This run uses the IHP SG13G2 PDK with a modified .lib file. The gates' delay, capacitance and power values were changed, so the results differ from those of the original IHP SG13G2. The other PDK files (.lef, .gds, wire RC) are unchanged.

==> src/rtl/seq_detect_ctrl.sv <==
// Programmable serial sequence detector: loads a pattern of 1..MAX_LEN bits,
// scans a qualified bit stream, flags matches Mealy-style and stops at a target count.
module seq_detect_ctrl #(
    parameter int MAX_LEN = 8,
    parameter int CNT_W   = 8,
    parameter int LEN_W   = $clog2(MAX_LEN) + 1
) (
    input  logic               clk,
    input  logic               clr,
    input  logic               cfg_we,
    input  logic [MAX_LEN-1:0] cfg_pattern,
    input  logic [LEN_W-1:0]   cfg_len,
    input  logic               cfg_overlap,
    input  logic [CNT_W-1:0]   cfg_target,
    input  logic               start,
    input  logic               abort,
    input  logic               in_valid,
    input  logic               in,
    output logic               busy,
    output logic               done,
    output logic               cfg_err,
    output logic               match,
    output logic [CNT_W-1:0]   match_count
);

    typedef enum logic [1:0] {
        ST_IDLE = 2'd0,
        ST_SCAN = 2'd1,
        ST_DONE = 2'd2
    } state_t;

    localparam logic [LEN_W-1:0]   LP_MAX_LEN  = LEN_W'(MAX_LEN);
    localparam logic [LEN_W-1:0]   LP_LEN_ONE  = LEN_W'(1);
    localparam logic [LEN_W-1:0]   LP_LEN_ZERO = {LEN_W{1'b0}};
    localparam logic [CNT_W-1:0]   LP_CNT_ZERO = {CNT_W{1'b0}};
    localparam logic [CNT_W-1:0]   LP_CNT_MAX  = {CNT_W{1'b1}};
    localparam logic [MAX_LEN-1:0] LP_PAT_ZERO = {MAX_LEN{1'b0}};

    // A length of zero or beyond the shift register cannot describe a pattern.
    function automatic logic len_illegal(input logic [LEN_W-1:0] len);
        return (len == LP_LEN_ZERO) || (len > LP_MAX_LEN);
    endfunction

    function automatic logic [MAX_LEN-1:0] len_mask(input logic [LEN_W-1:0] len);
        logic [MAX_LEN-1:0] m;
        for (int i = 0; i < MAX_LEN; i++) begin
            m[i] = (i < int'(len));
        end
        return m;
    endfunction

    function automatic logic [CNT_W-1:0] sat_inc(input logic [CNT_W-1:0] v);
        return (v == LP_CNT_MAX) ? v : v + CNT_W'(1);
    endfunction

    state_t             r_state;
    state_t             w_state_next;
    logic [MAX_LEN-1:0] r_pattern;
    logic [LEN_W-1:0]   r_len;
    logic               r_overlap;
    logic [CNT_W-1:0]   r_target;
    logic               r_cfg_err;
    logic [MAX_LEN-1:0] r_shreg;
    logic [LEN_W-1:0]   r_fill;
    logic [CNT_W-1:0]   r_count;
    logic               r_busy;
    logic               r_done;

    logic [MAX_LEN-1:0] w_shreg_next;
    logic [LEN_W-1:0]   w_fill_next;
    logic [MAX_LEN-1:0] w_mask;
    logic               w_scan_bit;
    logic               w_start_ok;
    logic               w_match;
    logic               w_final;
    logic               w_busy_next;
    logic               w_done_next;

    // State register with registered busy/done decodes of the next state.
    always_ff @(posedge clk or posedge clr) begin
        if (clr) begin
            r_state <= ST_IDLE;
            r_busy  <= 1'b0;
            r_done  <= 1'b0;
        end else begin
            r_state <= w_state_next;
            r_busy  <= w_busy_next;
            r_done  <= w_done_next;
        end
    end

    // Next-state logic; abort dominates, start needs the currently stored config to be legal.
    always_comb begin
        w_state_next = r_state;
        if (abort) begin
            w_state_next = ST_IDLE;
        end else begin
            case (r_state)
                ST_IDLE, ST_DONE: begin
                    if (start && !r_cfg_err) begin
                        w_state_next = ST_SCAN;
                    end else begin
                        w_state_next = r_state;
                    end
                end
                ST_SCAN: begin
                    if (w_match && w_final) begin
                        w_state_next = ST_DONE;
                    end else begin
                        w_state_next = ST_SCAN;
                    end
                end
                default: w_state_next = ST_IDLE;
            endcase
        end
    end

    // Output and scan-datapath decode, including the Mealy match flag.
    always_comb begin
        w_scan_bit   = (r_state == ST_SCAN) && in_valid && !abort;
        w_start_ok   = (r_state != ST_SCAN) && start && !r_cfg_err && !abort;
        w_shreg_next = {r_shreg[MAX_LEN-2:0], in};
        w_mask       = len_mask(r_len);
        if (r_fill >= r_len) begin
            w_fill_next = r_len;
        end else begin
            w_fill_next = r_fill + LP_LEN_ONE;
        end
        w_match = w_scan_bit && (w_fill_next == r_len)
                  && (((w_shreg_next ^ r_pattern) & w_mask) == LP_PAT_ZERO);
        w_final = (r_target != LP_CNT_ZERO)
                  && (({1'b0, r_count} + (CNT_W + 1)'(1)) == {1'b0, r_target});
        w_busy_next = (w_state_next == ST_SCAN);
        w_done_next = (w_state_next == ST_DONE);
    end

    // Configuration registers; writes are locked out while scanning.
    always_ff @(posedge clk or posedge clr) begin
        if (clr) begin
            r_pattern <= LP_PAT_ZERO;
            r_len     <= LP_LEN_ZERO;
            r_overlap <= 1'b0;
            r_target  <= LP_CNT_ZERO;
            r_cfg_err <= 1'b1;
        end else if (cfg_we && (r_state != ST_SCAN)) begin
            r_pattern <= cfg_pattern;
            r_len     <= cfg_len;
            r_overlap <= cfg_overlap;
            r_target  <= cfg_target;
            r_cfg_err <= len_illegal(cfg_len);
        end
    end

    // Shift history, fill level and saturating match counter.
    always_ff @(posedge clk or posedge clr) begin
        if (clr) begin
            r_shreg <= LP_PAT_ZERO;
            r_fill  <= LP_LEN_ZERO;
            r_count <= LP_CNT_ZERO;
        end else if (w_start_ok) begin
            r_shreg <= LP_PAT_ZERO;
            r_fill  <= LP_LEN_ZERO;
            r_count <= LP_CNT_ZERO;
        end else if (w_scan_bit) begin
            if (w_match) begin
                r_count <= sat_inc(r_count);
                // Without overlap the next match must be built from fresh bits only.
                if (r_overlap) begin
                    r_shreg <= w_shreg_next;
                    r_fill  <= w_fill_next;
                end else begin
                    r_shreg <= LP_PAT_ZERO;
                    r_fill  <= LP_LEN_ZERO;
                end
            end else begin
                r_shreg <= w_shreg_next;
                r_fill  <= w_fill_next;
            end
        end
    end

    assign busy        = r_busy;
    assign done        = r_done;
    assign cfg_err     = r_cfg_err;
    assign match       = w_match;
    assign match_count = r_count;

endmodule
==> config.mk <==
export PLATFORM = ihp-sg13g2
export DESIGN_NAME = seq_detect_ctrl
export DESIGN_NICKNAME = d
export VERILOG_FILES = /design/src/rtl/seq_detect_ctrl.sv
export SDC_FILE = /design/constraint.sdc
export NUM_CORES = 1
export LEC_CHECK = 0
export BUFFER_PORTS_ARGS = -buffer_cell sg13g2_buf_2
export CAP_MARGIN = 20
export CORE_MARGIN = 25
export CORE_UTILIZATION = 57
export CTS_CLUSTER_DIAMETER = 200
export DETAILED_ROUTE_END_ITERATION = 7
export LIB_FILES = /design/modified/sg13g2_stdcell_typ_1p20V_25C.lib
export PLACE_DENSITY_LB_ADDON = 0.1
export SYNTH_ARGS = -nofsm -noshare
export SYNTH_HDL_FRONTEND = slang
export SYNTH_SLANG_ARGS = --single-unit
==> constraint.sdc <==
create_clock -name clk -period 1.5 [get_ports clk]
set_clock_uncertainty 0.05 [all_clocks]
set_input_delay 0.3 -clock clk [delete_from_list [all_inputs] [get_ports clk]]
set_output_delay 0.3 -clock clk [all_outputs]
set_load 0.05 [all_outputs]
==> ihp-sg13g2_excerpts/config.mk <==
# Some lines of ihp-sg13g2/config.mk
# A value set with ?= is a default, which the design's own settings replace.
export DONT_USE_CELLS += \
sg13g2_lgcp_1 \
sg13g2_sighold \
sg13g2_slgcp_1 \
sg13g2_dfrbp_2
export IO_PLACER_V ?= Metal2
export IO_PLACER_H ?= Metal3
export CORE_MARGIN ?= 17.5
export PLACE_DENSITY ?= 0.65
export MIN_ROUTING_LAYER    ?= Metal2
export MAX_ROUTING_LAYER    ?= Metal5
==> ihp-sg13g2_excerpts/tech.lef <==
# Some lines of ihp-sg13g2/lef/sg13g2_tech.lef
LAYER Metal2
  TYPE ROUTING ;
  DIRECTION VERTICAL ;
  PITCH 0.48 ;
  WIDTH 0.20 ;
END Metal2
LAYER Metal3
  TYPE ROUTING ;
  DIRECTION HORIZONTAL ;
  PITCH 0.42 ;
  WIDTH 0.20 ;
END Metal3
LAYER Metal4
  TYPE ROUTING ;
  DIRECTION VERTICAL ;
  PITCH 0.48 ;
  WIDTH 0.20 ;
END Metal4
LAYER Metal5
  TYPE ROUTING ;
  DIRECTION HORIZONTAL ;
  PITCH 0.42 ;
  WIDTH 0.20 ;
END Metal5
# Some lines of ihp-sg13g2/lef/sg13g2_stdcell.lef
SITE CoreSite
  CLASS CORE ;
  SIZE 0.48 BY 3.78 ;
END CoreSite
==> ihp-sg13g2_excerpts/setRC.tcl <==
# Some lines of ihp-sg13g2/setRC.tcl
# kohm/um and pF/um, for estimates until the routed wires are extracted.
set_layer_rc -layer Metal2 -resistance 2.53519E-03 -capacitance 1.69121E-04
set_layer_rc -layer Metal3 -resistance 1.54329E-03 -capacitance 1.82832E-04
set_layer_rc -layer Metal4 -resistance 6.31424E-04 -capacitance 1.66454E-04
set_layer_rc -layer Metal5 -resistance 6.84051E-04 -capacitance 8.57431E-05
set_wire_rc -signal -resistance 2.07259E-03 -capacitance 1.73072E-04
set_wire_rc -clock -resistance 2.48603E-03 -capacitance 1.44812E-04
==> ihp-sg13g2_excerpts/modified/cells.lib <==
/* modified .lib: these are not the original PDK's values */
/* An excerpt, not the whole library; the values are the modified ones that the flow read. It holds,
   for a selection of cell families, the type with the most total area after synthesis of the first
   run. Some cells of the worst setup path after layout of the first run are included. Some of that
   path's arcs have their delay table, with only the index points near the path's slews and loads.
   Where several tables fit an arc's edges, the slowest sets its delay; tables that set no delay on
   this path are left out. The other tables are samples, cut to their first index points. Everything
   else is left out. */
/* /design/modified/sg13g2_stdcell_typ_1p20V_25C.lib (modified) */
library (sg13g2_stdcell_typ_1p20V_25C) {
  delay_model : table_lookup;
  capacitive_load_unit (1,pf);
  leakage_power_unit : "1pW";
  time_unit : "1ns";
  voltage_unit : "1V";
  nom_voltage : 1.2;
  power_lut_template (POWER_7x7ds1) {
    variable_1 : input_transition_time;
    variable_2 : total_output_net_capacitance;
  }
  lu_table_template (TIMING_DELAY_7x7ds1) {
    variable_1 : input_net_transition;
    variable_2 : total_output_net_capacitance;
  }
  power_lut_template (passive_POWER_7x1ds1) {
    variable_1 : input_transition_time;
  }
  cell (sg13g2_a21oi_1) {
    area : 9.072;
    cell_leakage_power : 155.689;
    pin (Y) {
      direction : "output";
      function : "!((A1*A2)+B1)";
    }
    pin (A1) {
      direction : "input";
      capacitance : 0.00325503;
    }
    pin (A2) {
      direction : "input";
      capacitance : 0.00329345;
    }
    pin (B1) {
      direction : "input";
      capacitance : 0.00310855;
    }
  }
  cell (sg13g2_a21oi_2) {
    area : 14.5152;
    pin (Y) {
      direction : "output";
      function : "!((A1*A2)+B1)";
      timing () {
        related_pin : "B1";
        timing_sense : negative_unate;
        timing_type : combinational;
        when : "(A1 * !A2)";
        cell_rise (TIMING_DELAY_7x7ds1) {
          index_1 ("0.0966, 0.174, 0.3294");
          index_2 ("0.001, 0.0468");
          values ( \
            "0.0482196, 0.155077", \
            "0.0592533, 0.179825", \
            "0.07426, 0.223298" \
          );
        }
      }
    }
    pin (A1) {
      direction : "input";
      capacitance : 0.00627808;
    }
    pin (A2) {
      direction : "input";
      capacitance : 0.0065667;
    }
    pin (B1) {
      direction : "input";
      capacitance : 0.00609132;
    }
  }
  cell (sg13g2_and3_1) {
    area : 12.7008;
    cell_leakage_power : 271.325;
    pin (X) {
      direction : "output";
      function : "(A*B*C)";
      timing () {
        related_pin : "A";
        timing_sense : positive_unate;
        timing_type : combinational;
        cell_rise (TIMING_DELAY_7x7ds1) {
          index_1 ("0.0186, 0.0966, 0.174");
          index_2 ("0.001, 0.0234");
          values ( \
            "0.0611323, 0.112545", \
            "0.082756, 0.134516", \
            "0.0984973, 0.151301" \
          );
        }
      }
    }
    pin (A) {
      direction : "input";
      capacitance : 0.00284001;
    }
    pin (B) {
      direction : "input";
      capacitance : 0.00281614;
    }
    pin (C) {
      direction : "input";
      capacitance : 0.00282518;
    }
  }
  cell (sg13g2_buf_16) {
    area : 45.36;
    cell_leakage_power : 1967.25;
    pin (X) {
      direction : "output";
      function : "A";
    }
    pin (A) {
      direction : "input";
      capacitance : 0.0218239;
    }
  }
  cell (sg13g2_buf_2) {
    area : 9.072;
    pin (X) {
      direction : "output";
      function : "A";
      timing () {
        related_pin : "A";
        timing_sense : positive_unate;
        timing_type : combinational;
        cell_rise (TIMING_DELAY_7x7ds1) {
          index_1 ("0.0186, 0.0966, 0.174");
          index_2 ("0.0468, 0.078");
          values ( \
            "0.0668871, 0.0900825", \
            "0.0873032, 0.110473", \
            "0.100927, 0.124133" \
          );
        }
      }
    }
    pin (A) {
      direction : "input";
      capacitance : 0.00335265;
    }
  }
  cell (sg13g2_dfrbpq_1) {
    area : 48.9888;
    cell_leakage_power : 597.304;
    pin (Q) {
      direction : "output";
      function : "IQ";
      timing () {
        related_pin : "CLK";
        timing_sense : non_unate;
        timing_type : rising_edge;
        cell_rise (TIMING_DELAY_7x7ds1) {
          index_1 ("0.0186, 0.0966");
          index_2 ("0.001, 0.0234, 0.039");
          values ( \
            "0.109418, 0.155089, 0.18541", \
            "0.135718, 0.181791, 0.212194" \
          );
        }
      }
    }
    pin (CLK) {
      direction : "input";
      capacitance : 0.0034898;
      internal_power () {
        rise_power (passive_POWER_7x1ds1) {
          index_1 ("0.0186, 0.0966, 0.174");
          values ( \
            "0.0114887, 0.0110869, 0.0111144" \
          );
        }
      }
    }
    pin (D) {
      direction : "input";
      capacitance : 0.00178872;
    }
    pin (RESET_B) {
      direction : "input";
      capacitance : 0.00640919;
    }
    ff (IQ,IQN) {
      clear : "RESET_B'";
      clocked_on : "CLK";
      next_state : "D";
    }
  }
  cell (sg13g2_inv_1) {
    area : 5.4432;
    cell_leakage_power : 96.3949;
    pin (Y) {
      direction : "output";
      function : "!(A)";
      timing () {
        related_pin : "A";
        timing_sense : negative_unate;
        timing_type : combinational;
        cell_rise (TIMING_DELAY_7x7ds1) {
          index_1 ("0.0186, 0.0966, 0.174");
          index_2 ("0.001, 0.0234");
          values ( \
            "0.0154235, 0.0636727", \
            "0.0298751, 0.0955342", \
            "0.0370945, 0.120773" \
          );
        }
      }
    }
    pin (A) {
      direction : "input";
      capacitance : 0.00401443;
    }
  }
  cell (sg13g2_mux2_1) {
    area : 18.144;
    cell_leakage_power : 465.581;
    pin (X) {
      direction : "output";
      function : "(!S*A0)+(S*A1)";
      timing () {
        related_pin : "A0";
        timing_sense : positive_unate;
        timing_type : combinational;
        cell_rise (TIMING_DELAY_7x7ds1) {
          index_1 ("0.0186, 0.0966, 0.174");
          index_2 ("0.001, 0.0234");
          values ( \
            "0.06221, 0.117818", \
            "0.0901744, 0.146045", \
            "0.109204, 0.165778" \
          );
        }
      }
      internal_power () {
        related_pin : "S";
        rise_power (POWER_7x7ds1) {
          index_1 ("0.0186, 0.0966, 0.174");
          index_2 ("0.001, 0.0234");
          values ( \
            "0.00825986, 0.00860621", \
            "0.00817674, 0.00850552", \
            "0.00814835, 0.0084127" \
          );
        }
      }
    }
    pin (A0) {
      direction : "input";
      capacitance : 0.00316983;
    }
    pin (A1) {
      direction : "input";
      capacitance : 0.00328846;
    }
    pin (S) {
      direction : "input";
      capacitance : 0.00575735;
    }
  }
  cell (sg13g2_nand2_1) {
    area : 7.2576;
    cell_leakage_power : 95.0574;
    pin (Y) {
      direction : "output";
      function : "!(A*B)";
    }
    pin (A) {
      direction : "input";
      capacitance : 0.00412688;
    }
    pin (B) {
      direction : "input";
      capacitance : 0.00425871;
    }
  }
  cell (sg13g2_nand2b_1) {
    area : 9.072;
    pin (Y) {
      direction : "output";
      function : "!(!A_N*B)";
      timing () {
        related_pin : "B";
        timing_sense : negative_unate;
        timing_type : combinational;
        cell_fall (TIMING_DELAY_7x7ds1) {
          index_1 ("0.0186, 0.0966");
          index_2 ("0.001, 0.0234");
          values ( \
            "0.0306629, 0.10733", \
            "0.049547, 0.136052" \
          );
        }
      }
    }
    pin (A_N) {
      direction : "input";
      capacitance : 0.00320632;
    }
    pin (B) {
      direction : "input";
      capacitance : 0.00432628;
    }
  }
  cell (sg13g2_nor2_1) {
    area : 7.2576;
    cell_leakage_power : 123.556;
    pin (Y) {
      direction : "output";
      function : "!(A+B)";
    }
    pin (A) {
      direction : "input";
      capacitance : 0.00367922;
    }
    pin (B) {
      direction : "input";
      capacitance : 0.00353206;
    }
  }
  cell (sg13g2_nor3_2) {
    area : 16.3296;
    pin (Y) {
      direction : "output";
      function : "!(A+B+C)";
      timing () {
        related_pin : "C";
        timing_sense : negative_unate;
        timing_type : combinational;
        cell_rise (TIMING_DELAY_7x7ds1) {
          index_1 ("0.0966, 0.174, 0.3294");
          index_2 ("0.001, 0.0468");
          values ( \
            "0.0368495, 0.149905", \
            "0.0444093, 0.166127", \
            "0.0547956, 0.197588" \
          );
        }
      }
    }
    pin (A) {
      direction : "input";
      capacitance : 0.00696922;
    }
    pin (B) {
      direction : "input";
      capacitance : 0.00695968;
    }
    pin (C) {
      direction : "input";
      capacitance : 0.00674194;
    }
  }
  cell (sg13g2_o21ai_1) {
    area : 9.072;
    cell_leakage_power : 236.817;
    pin (Y) {
      direction : "output";
      function : "!((A1+A2)*B1)";
      timing () {
        related_pin : "A1";
        timing_sense : negative_unate;
        timing_type : combinational;
        cell_rise (TIMING_DELAY_7x7ds1) {
          index_1 ("0.0186, 0.0966, 0.174");
          index_2 ("0.001, 0.0234");
          values ( \
            "0.05481, 0.183374", \
            "0.0781856, 0.209946", \
            "0.0933849, 0.232687" \
          );
        }
      }
      internal_power () {
        related_pin : "B1";
        rise_power (POWER_7x7ds1) {
          index_1 ("0.0186, 0.0966, 0.174");
          index_2 ("0.001, 0.0234");
          values ( \
            "0.00132913, 0.00173218", \
            "0.00120876, 0.00154695", \
            "0.00132513, 0.00143342" \
          );
        }
      }
    }
    pin (A1) {
      direction : "input";
      capacitance : 0.0047876;
    }
    pin (A2) {
      direction : "input";
      capacitance : 0.00474365;
    }
    pin (B1) {
      direction : "input";
      capacitance : 0.00455767;
    }
  }
  cell (sg13g2_or2_2) {
    area : 10.8864;
    cell_leakage_power : 173.163;
    pin (X) {
      direction : "output";
      function : "(A+B)";
      timing () {
        related_pin : "A";
        timing_sense : positive_unate;
        timing_type : combinational;
        cell_rise (TIMING_DELAY_7x7ds1) {
          index_1 ("0.0186, 0.0966");
          index_2 ("0.001, 0.0468, 0.078");
          values ( \
            "0.0625828, 0.129896, 0.170931", \
            "0.101635, 0.16967, 0.210689" \
          );
        }
      }
    }
    pin (A) {
      direction : "input";
      capacitance : 0.00252977;
    }
    pin (B) {
      direction : "input";
      capacitance : 0.00235214;
    }
  }
  cell (sg13g2_xor2_1) {
    area : 14.5152;
    cell_leakage_power : 214.388;
    pin (X) {
      direction : "output";
      function : "(A^B)";
      timing () {
        related_pin : "A";
        timing_sense : non_unate;
        timing_type : combinational;
        cell_rise (TIMING_DELAY_7x7ds1) {
          index_1 ("0.0186, 0.0966");
          index_2 ("0.001, 0.0234");
          values ( \
            "0.0405211, 0.13156", \
            "0.0602643, 0.154399" \
          );
        }
      }
    }
    pin (A) {
      direction : "input";
      capacitance : 0.00563036;
    }
    pin (B) {
      direction : "input";
      capacitance : 0.0050329;
    }
  }
}
Results with the modified .lib:
* The excerpt's cells in the synthesized netlist of the first run
Cells by type:
- dfrbpq_1 | number 43, area 2106.5 um^2
- mux2_1 | number 25, area 453.6 um^2
- o21ai_1 | number 22, area 199.6 um^2
- xor2_1 | number 13, area 188.7 um^2
- nand2_1 | number 20, area 145.2 um^2
- inv_1 | number 21, area 114.3 um^2
- a21oi_1 | number 11, area 99.8 um^2
- nor2_1 | number 11, area 79.8 um^2
- nand2b_1 | number 8, area 72.6 um^2
- and3_1 | number 5, area 63.5 um^2
- buf_16 | number 1, area 45.4 um^2
- or2_2 | number 2, area 21.8 um^2
- nor3_2 | number 1, area 16.3 um^2
- a21oi_2 | number 1, area 14.5 um^2
- types not in the excerpt (19) | number 70, area 798.2 um^2
- total | number 254, area 4419.8 um^2

* Cell delays on the worst setup path of the routed design of the first run
Loads are pin plus wire capacitance. Wire resistance can move a delay away from a plain table lookup.
Start of the path: path type flip-flop to output port, clock arrival at the launching flip-flop 0.1155 ns
Arcs:
- dfrbpq_1 | pins CLK -> Q, edge in and out rise -> rise, wire delay to the input 0.0000 ns, slew at the input 0.0250 ns, fanout 4, load capacitance 0.0202 pF, cell delay 0.1505 ns, output arrival 0.2660 ns
- nand2b_1 | pins B -> Y, edge in and out rise -> fall, wire delay to the input 0.0003 ns, slew at the input 0.0625 ns, fanout 4, load capacitance 0.0218 pF, cell delay 0.1174 ns, output arrival 0.3836 ns
- nor3_2 | pins C -> Y, edge in and out fall -> rise, wire delay to the input 0.0002 ns, slew at the input 0.1116 ns, fanout 5, load capacitance 0.0294 pF, cell delay 0.1092 ns, output arrival 0.4931 ns
- nand4_1 | pins C -> Y, edge in and out rise -> fall, wire delay to the input 0.0006 ns, slew at the input 0.1157 ns, fanout 1, load capacitance 0.0074 pF, cell delay 0.1309 ns, output arrival 0.6246 ns
- a21oi_2 | pins B1 -> Y, edge in and out fall -> rise, wire delay to the input 0.0000 ns, slew at the input 0.0966 ns, fanout 5, load capacitance 0.0253 pF, cell delay 0.1048 ns, output arrival 0.7294 ns
- nand3_1 | pins C -> Y, edge in and out rise -> fall, wire delay to the input 0.0002 ns, slew at the input 0.0970 ns, fanout 2, load capacitance 0.0121 pF, cell delay 0.1238 ns, output arrival 0.8534 ns
- inv_1 | pins A -> Y, edge in and out fall -> rise, wire delay to the input 0.0001 ns, slew at the input 0.1000 ns, fanout 3, load capacitance 0.0150 pF, cell delay 0.0716 ns, output arrival 0.9251 ns
- buf_2 | pins A -> X, edge in and out rise -> rise, wire delay to the input 0.0002 ns, slew at the input 0.0610 ns, fanout 1, load capacitance 0.0545 pF, cell delay 0.0830 ns, output arrival 1.0083 ns
End of the path: arrival 1.0094 ns, required time 1.1500 ns, path slack 0.1406 ns

Results with the modified .lib:
==> key figures, run 1 <==
Power
  – Maximum VDD drop: 5950 uV
  – Reg power frac: around 60%
  – Clock power frac: between 20% and 30%
  – Pwr dens: between 600 and 700 nW/um^2
  – Leakage: ~260 nW
  – Power Internal: 0.00247 W
  – Combinational share of power: 19.4%
  – Switch share: between 20% and 30%
  – Psw: about 0.00078 W

Timing
  – Max Slew Vio Count: 0
  – Unrepaired setup endpoints after global routing: false
  – Fin crit share: 90.6%
  – Relative slew slack: ~92%
  – Fin Setup TNS: 0 ps
  – Pins over their fanout limit: 0
  – Setup Viol. Count Final: 0
  – Max Fclk: around 740 MHz
  – Actual slew at the worst max-slew pin: roughly 200 ps
  – Final Hold Fails: 0
  – Crit path time final: around 1400 ps

Global route
  – Total GRT Usage: around 5.8%
  – First-pass GRT wire length: 12600 um
  – Vias in the first global route: about 2000
  – Largest net degree at the start of global routing: 9
  – GR Overflow Total: 0
  – Initial antenna violation count: 0

Logic synthesis
  – Syn Nets: about 280
  – Post-synthesis cell type count: 33
  – Seq/Total Area, Yosys: 47.7%
  – Synthesized area: between 4000 and 5000 um^2
  – Syn Inst Count: about 250
  – Register bit total from synthesis: 43
  – Syn. warnings: 1
  – Average cell area after synthesis: roughly 17 um^2

Floorplanning
  – Num rows: 22
  – Total core area: a little over 7000 um^2
  – Chip width: around 140 um
  – Die area: 19100 um^2
  – Initial core utilization: about three fifths
  – Die Y: approximately 140 um
  – Tap cell count: 0
  – IO Pins: 40

Critical path
  – Reg-to-Reg Start: r_state[0]
  – Worst setup path category: reg2out
  – Worst R2R End: r_shreg[5]
  – Worst EP required: approximately 1200 ps
  – Reg2reg setup slack: 300 ps
  – R2r worst-path depth: 9
  – CP endpoint kind: primary output
  – Arr. time, crit path: 1010 ps
  – Worst setup SP type: flop
  – Crit-path max FO: 5

Routing
  – Vias/cell: 5.96
  – DRT Wirelength: about 8000 um
  – Routed len/inst: 25.0 um
  – Via Count: 1901
  – DR DRC count: 0
  – First-pass DRT Iterations: 4
  – DR iter-0 viols: between 100 and 150
  – Antenna Nets Post-Route: 0

Outcome
  – Outcome: finished clean

Clock network
  – TritonCTS Buffers: 9
  – Root Buffer: buf_4
  – Setup Buffers After CTS: 0
  – Clk buf depth: 2
  – H-tree depth: 3
  – CTS Sinks: 43
  – Reg clk slew, reported paths: ~30 ps
  – Post_cts resized: 0
  – # hold bufs at CTS: 0
  – CTS tree: done
  – Clock latency on the worst-skew pair: between 100 and 150 ps

Cells and area
  – Fin cells: 319
  – Most frequent cells in the layout: 45 x buf_2, 43 x dfrbpq_1, 25 x mux2_1, 22 x o21ai_1, 21 x inv_1
  – Final net count: approximately 340
  – Antenna diode count: 0
  – Synth-to-layout area growth: 12.4%
  – Most common cell after layout, fill and taps aside: buf_2
  – Share of cells above drive strength 1: a little under a fifth

Min path
  – Hold path depth: 2
  – Worst hold path startpoint: r_shreg[6]
  – Hold endpoint: r_shreg[6]
  – Hold/Removal Path Class: reg2reg

Place
  – Port bufs: 39
  – Dpl cells: between 300 and 400
  – RePlAce Congestion: 0.505
  – Final HPWL from detailed placement: 6310 um

Flow run
  – Max Cap Viol: 0
flip-flops by register name, indices dropped and copies added (netlist names):
name         flops
match_count      8
r_pattern        8
r_target         8
r_shreg          7
r_fill           4
r_len            4
cfg_err          1
done             1
r_overlap        1
r_state          1
worst max-delay path, stage by stage (launching register included):
cell,delay [ps]
dfrbpq_1,150
nand2b_1,120
nor3_2,110
nand4_1,130
a21oi_2,100
nand3_1,120
inv_1,70
buf_2,80
cells in the mapped netlist:
cell type  number  area share [%]
or2_2           2            0.49
nand3_1         9             1.8
a221oi_1        1            0.33
nand2_1        20             3.3
a21oi_2         1            0.33
nor2_1         11             1.8
xnor2_1         9             3.0
a21o_1          7             2.0
nor3_2          1            0.37
and4_1          1            0.33
and2_1          5             1.0
mux2_2          1            0.45
or3_1           1            0.29
and3_1          5             1.4
nand2b_1        8             1.6
a22oi_1         3            0.74
or2_1           1            0.21
nand4_1         6             1.5
o21ai_1        22             4.5
inv_1          21             2.6
nor2b_2         1            0.29
nor4_1          1            0.25
xor2_1         13             4.3
a21oi_1        11             2.3
buf_4           2            0.66
nor3_1          6             1.2
buf_16          1             1.0
nor2b_1         6             1.2
dfrbpq_1       43              48
buf_1           3            0.49
buf_8           1            0.53
mux2_1         25              10
nand3b_1        6             1.7
power groups by stage:
stage / Clock, W / Sequential [W] / Combinational, W
detailed placement: 0 / 0.00197 / 0.000625
global placement: 0 / 0.00197 / 0.000607
CTS: 0.000663 / 0.00196 / 0.000629
finish: 0.000657 / 0.00196 / 0.000630
global route: 0.000709 / 0.00198 / 0.000692
floorplan: 0 / 0.00197 / 0.000466
stage by stage:
stage	power (W)	hold WS, ps	cell area (um^2)	util (%)	worst slack [ps]
final	0.00325	171	4970	68.4	141
after floorplan	0.00244	152	4420	-	221
after global placement	0.00258	163	4790	66.0	204
after detailed placement	0.00260	172	4790	66.0	174
after CTS	0.00326	175	4970	68.4	124
after global routing	0.00338	187	4970	68.4	40.6
cell type report:
| cell class | instances | area, um^2 |
|---|---|---|
| clock buffer | 14 | 176 |
| fill | 374 | 2300 |
| inverter | 21 | 114 |
| multi-input combinational | 183 | 2080 |
| sequential | 43 | 2110 |
| timing repair buffer | 58 | 494 |
worst max-delay path by stage:
stage | depth (start not counted) | endpoint | from | slack, ps
2_1_floorplan | 6 | match | r_state[0] | 220
3_3_place_gp | 8 | match | in_valid | 200
3_5_place_dp | 8 | match | in_valid | 170
4_1_cts | 7 | match | r_state[0] | 120
5_1_grt | 7 | match | r_state[0] | 40
6_report | 7 | match | r_state[0] | 140
layer usage:
| layer | GRT usage, % | vias to the layer above | routed length (um) |
|---|---|---|---|
| Metal5 | 0 | - | 0 |
| Metal4 | 0 | 0 | 130 |
| Metal3 | 9.69 | 32 | 3680 |
| Metal2 | 13.9 | 833 | 4150 |
| Metal1 | - | 1036 | - |
cells by family (layout without fill, tap and decap cells):
group	count (synthesis)	count (layout)	synth area share [%]
buffers and inverters	28	93	5.30
DFF	43	43	47.7
xor gates and xnor gates	22	22	7.23
muxes	26	26	10.7
and+or+nand+nor	90	90	18.9
AOI/OAI and AO/OA	45	45	10.2
Note: power is estimated with default switching activity, not from simulation.
==> run 2, diff against run 1 <==
- clock period: 1.5 -> 1.3 ns (I/O delays scaled with it)
Results with the modified .lib:
==> key figures, run 2 (synthesized netlist as in run 1, its figures left out) <==
Power
  – Maximum VDD drop: between 9000 and 10000 uV
  – Pwr dens: 740 nW/um^2
  – Leakage: between 200 and 300 nW

Outcome
  – Outcome: finished clean

Clock network
  – TritonCTS Buffers: 9
  – Clk buf depth: 2
  – CTS tree: done
  – Clock latency on the worst-skew pair: about 120 ps
  – CTS Sinks: 43
  – # hold bufs at CTS: 0
  – Reg clk slew, reported paths: 20 ps
  – H-tree depth: 3
  – Root Buffer: buf_4

Routing
  – DR iter-0 viols: 75
  – Antenna Nets Post-Route: 0
  – Metal2 WL: a little over 4000 um
  – Routed len/inst: ~24 um
  – Via Count: between 1500 and 2000
  – Vias/cell: between 5 and 6
  – DR DRC count: 0
  – First-pass DRT Iterations: 4
  – Metal4 WL post-DR: roughly 83 um
  – DR WL Metal3: around 3700 um
  – DRT Wirelength: 7890 um

Global route
  – GR Overflow Total: 0
  – Total GRT Usage: under 10%
  – Vias in the first global route: about 2000
  – First-pass GRT wire length: ~12000 um
  – Largest net degree at the start of global routing: 9
  – Initial antenna violation count: 0

Floorplanning
  – Tap cell count: 0
  – Die Y: around 140 um
  – IO Pins: 40
  – Total core area: approximately 7300 um^2
  – Die area: approximately 19000 um^2
  – Num rows: 22
  – Chip width: between 100 and 150 um
  – Initial core utilization: between 60% and 70%

Timing
  – Max Slew Vio Count: 0
  – Relative slew slack: between 90% and 100%
  – Max Fclk: between 800 and 900 MHz
  – Fin crit share: ~94%
  – Fin Setup TNS: 0 ps
  – Pins over their fanout limit: 0
  – Crit path time final: approximately 1200 ps
  – Setup Viol. Count Final: 0
  – Hold WS: approximately 170 ps
  – Actual slew at the worst max-slew pin: 206 ps
  – Final Hold Fails: 0

Cells and area
  – Final net count: between 300 and 400
  – Final instance area: ~5100 um^2
  – Share of cells above drive strength 1: 20.7%
  – Synth-to-layout area growth: 14.5%
  – Antenna diode count: 0
  – Most frequent cells in the layout: 50 x buf_2, 41 x dfrbpq_1, 25 x mux2_1, 22 x o21ai_1, 22 x buf_1
  – Most common cell after layout, fill and taps aside: buf_2

Critical path
  – Crit path cell chain: xor2_1 -> mux2_1 -> a221oi_1 -> nor3_1 -> nand3_1 -> inv_1 -> buf_4
  – Crit. Startpoint: r_fill[2]
  – Worst EP required: approximately 990 ps
  – Worst setup path category: reg2out
  – Arr. time, crit path: roughly 910 ps
  – Slowest cell delay on critical path: 190 ps
  – Reg-to-Reg Start: r_len[2]
  – Worst setup SP type: flop
  – Slowest CP cell: dfrbpq_1
  – Crit-path max FO: 7
  – Worst path top cell family by delay: flip-flops
  – CP Buf/Inv Count: 2
  – CP endpoint kind: primary output

Place
  – Port bufs: 39
  – Area after DPL: around 4800 um^2
  – RePlAce Congestion: 0.503
  – Final HPWL from detailed placement: 6150 um

Flow run
  – Max Cap Viol: 0

Min path
  – Hold/Removal Path Class: reg2reg
  – Worst hold path startpoint: r_shreg[6]
run 2: cell type report:
cell class                      count  area [um^2]
Fill cell                         362         2200
Sequential cell                    43         2110
Multi-Input combinational cell    183         2080
Timing Repair Buffer               68          582
Clock buffer                       14          176
Inverter                           21          114
run 2: worst min-delay path, delay by kind of cell (launching register included):
kind               cells  cell delay (ps)
AOI/OAI and AO/OA      1               30
and+or+nand+nor        1               30
DFF                    1              130
run 2: metal layers:
metal	global-route usage (%)	vias up	part of all wire, %
Metal1	-	1054	-
Metal2	14.1	868	52
Metal3	9.45	13	47
Metal4	0	0	1.1
Metal5	0	-	0
run 2: path summary, 6_finish.rpt:
path / endpoint / slack (ps) / depth (start not counted)
setup / recovery: match / 80 / 7
hold / removal: r_shreg[6] / 170 / 2
setup reg to reg: r_state[0] / 180 / 9
hold reg to reg: r_shreg[6] / 170 / 2
max in group asynchronous: r_pattern[1] / 690 / 4
min in group asynchronous: r_state[0] / 320 / 2
run 2: power breakdown:
part / switching [W] / internal, W / total [W]
combinational: 0.000400 / 0.000330 / 0.000729
clock: 0.000339 / 0.000410 / 0.000749
sequential: 0.000146 / 0.00212 / 0.00227
run 2: what timing repair did:
action	in CTS	in global routing
setup endpoints to repair	0	1
setup buffers	0	6
resized for setup	0	4
hold endpoints to repair	0	0
run 2: metrics by stage:
stage	utilization, %	std cells	setup slack (ps)	power [W]
6_report	69.7	329	83.4	0.00375
5_1_grt	69.7	329	-9.25	0.00391
4_1_cts	68.9	323	37.9	0.00375
3_5_place_dp	66.5	309	159	0.00299
3_3_place_gp	66.5	309	167	0.00297
2_1_floorplan	-	254	61.0	0.00282
==> run 3, diff against run 2 <==
- ABC_AREA: default -> 1
Results with the modified .lib:
==> key figures, run 3 <==
Outcome
  – Outcome: finished clean

Routing
  – DRT Wirelength: approximately 7700 um
  – Vias/cell: around 5.3
  – Metal2 WL: between 4000 and 5000 um
  – DR iter-0 viols: between 100 and 150
  – Via Count: around 2000
  – DR DRC count: 0
  – First-pass DRT Iterations: 4
  – Top Metal Used: Metal4
  – Metal4 WL post-DR: about 130 um
  – DR WL Metal3: between 3000 and 4000 um
  – Routed len/inst: between 20 and 25 um
  – Antenna Nets Post-Route: 0

Critical path
  – Worst setup SP type: flop
  – Worst setup path category: reg2out
  – Crit-path max FO: 7
  – Slowest CP cell: dfrbpq_1
  – Slowest cell delay on critical path: roughly 170 ps
  – CP endpoint kind: primary output
  – Crit. Startpoint: r_len[1]
  – Reg-to-Reg Start: r_len[1]
  – CP Buf/Inv Count: 3
  – R2r worst-path depth: 14
  – Worst path top cell family by delay: simple AND/OR/NAND/NOR gates
  – Worst EP required: 990 ps
  – CP Depth: 9
  – Arr. time, crit path: around 800 ps
  – Crit path cell chain: inv_2 -> a21oi_1 -> nor2b_1 -> nor2b_1 -> nor2_2 -> inv_1 -> nor2_1 -> nor2_2 -> buf_2

Logic synthesis
  – Syn Inst Count: roughly 310
  – Largest area contributor in the netlist: dfrbpq_1
  – Largest family of logic cells by synthesized area: simple AND/OR/NAND/NOR gates
  – Xor and xnor area share after synthesis: 4.58%
  – Synth cell count leaders: 87 x nor2_1, 49 x inv_1, 43 x dfrbpq_1
  – Average cell area after synthesis: around 14 um^2
  – Post-synthesis cell type count: 21
  – Area fraction in compound gates after synthesis: 6.29%
  – Area contributors post-synth: dfrbpq_1 47%, nor2_1 14%, inv_1 6.0%, nor3_1 5.7%, mux2_1 5.3%
  – Leading register cell type out of synthesis: dfrbpq_1
  – Simple-gate share of the synthesized area: between 20% and 30%
  – Register bit total from synthesis: 43
  – Syn. warnings: 1
  – Synthesized area: about 4400 um^2
  – Cell with the most instances after synthesis: nor2_1
  – Syn Nets: 340
  – Post-synthesis mux area share: 5.31%
  – Seq/Total Area, Yosys: a little under half
  – Post-synth top area share: a little under half

Cells and area
  – Final instance area: ~5000 um^2
  – Synth-to-layout area growth: 13.6%
  – Final net count: 400
  – Share of cells above drive strength 1: 20.0%
  – Antenna diode count: 0
  – Most frequent cells in the layout: 87 x nor2_1, 49 x inv_1, 45 x buf_2, 43 x dfrbpq_1, 28 x nor3_1
  – Fin cells: ~380
  – Most common cell after layout, fill and taps aside: nor2_1

Timing
  – Unrepaired setup endpoints after global routing: false
  – Actual slew at the worst max-slew pin: 202 ps
  – Pins over their fanout limit: 0
  – Relative slew slack: between 90% and 100%
  – Final Hold Fails: 0
  – Setup Viol. Count Final: 0
  – Fin Setup TNS: 0 ps
  – Max Fclk: a little over 900 MHz
  – Max Slew Vio Count: 0
  – Crit path time final: about 1100 ps
  – Fin crit share: 84.8%

Place
  – RePlAce Congestion: slightly below 0.5
  – Dpl cells: roughly 360
  – Final HPWL from detailed placement: 6290 um
  – Port bufs: 39
  – Area after DPL: 4870 um^2

Clock network
  – Clock latency on the worst-skew pair: ~120 ps
  – H-tree depth: 3
  – Post_cts resized: 0
  – CTS tree: done
  – Reg clk slew, reported paths: 30 ps
  – Setup Buffers After CTS: 0
  – Root Buffer: buf_4
  – TritonCTS Buffers: 9
  – Clk buf depth: 2
  – # hold bufs at CTS: 0
  – CTS Sinks: 43

Flow run
  – Max Cap Viol: 0

Global route
  – Total GRT Usage: approximately 5.6%
  – Largest net degree at the start of global routing: 9
  – GR Overflow Total: 0
  – Initial antenna violation count: 0
  – First-pass GRT wire length: 12300 um
  – Vias in the first global route: just over 2000

Min path
  – Hold/Removal Path Class: reg2reg
  – Worst hold path startpoint: match_count[7]
  – Hold path depth: 2

Power
  – Combinational share of power: a little over a fifth
  – Reg power frac: about three fifths
  – Maximum VDD drop: 5480 uV
  – Psw: 0.00101 W
  – Pwr dens: slightly below 800 nW/um^2
  – Switch share: 25.8%
  – Leakage: approximately 250 nW
  – Power, Total: ~0.0039 W
  – Power Internal: about 0.0029 W
  – Clock power frac: 19.2%

Floorplanning
  – Tap cell count: 0
  – Initial core utilization: 61.1%
  – Die area: between 15000 and 20000 um^2
  – Chip width: 138 um
  – Num rows: 22
  – IO Pins: 40
  – Die Y: 138 um
  – Total core area: between 7000 and 8000 um^2
## run 3: cell types whose count changed after synthesis, moves of 9 or more
cell	change
nor2_1	+76
inv_1	+28
nor3_1	+22
o21ai_1	-22
mux2_1	-12
nand2_1	-11
nor2b_1	+10
xor2_1	-9
## run 3: worst reg2reg max path, stage by stage, from the launching register on
cell,delay (ps)
dfrbpq_1,170
inv_2,60
a21oi_1,60
nor2b_1,60
nor2b_1,20
nor2_2,60
inv_1,50
nor2_1,70
nor2_2,50
a21oi_2,80
inv_4,30
buf_1,70
nor3_1,60
nor2_1,20
inv_1,20
## run 3: cells by family after synthesis
family                    count (synthesis)
AOI/OAI and AO/OA                        28
xor gates and xnor gates                 14
buffers and inverters                    61
DFF                                      43
muxes                                    13
and+or+nand+nor                         153
## run 3: per-layer routing
metal / global-route usage [%] / vias up
Metal1: - / 1125
Metal5: 0 / -
Metal3: 9.34 / 25
Metal2: 13.6 / 855
Metal4: 0 / 0
## run 3: through the flow
stage	setup slack (ps)	hold slack [ps]	utilization, %
after global placement	249	159	67.0
after global routing	124	156	69.4
final	198	164	69.4
after CTS	189	163	69.4
after floorplan	177	136	-
after detailed placement	237	161	67.0
## run 3: path summary, 6_finish.rpt
check,end,slack (ps)
hold reg to reg,match_count[7],160
max in group asynchronous,match_count[6],630
hold / removal,match_count[7],160
min in group asynchronous,r_shreg[0],310
setup reg to reg,r_shreg[2],280
setup / recovery,match,200
## run 3: area by class of cell
class | count | area (um^2)
Fill cell | 363 | 2220
Sequential cell | 43 | 2110
Inverter | 57 | 332
Clock buffer | 14 | 176
Multi-Input combinational cell | 208 | 1970
Timing Repair Buffer | 53 | 457
## run 3: power groups by stage
stage               Sequential [W]  Clock [W]  Combinational, W
floorplan                  0.00233          0          0.000629
global placement           0.00235          0          0.000797
detailed placement         0.00236          0          0.000813
CTS                        0.00235   0.000764          0.000818
global route               0.00237   0.000822          0.000928
finish                     0.00235   0.000754          0.000822
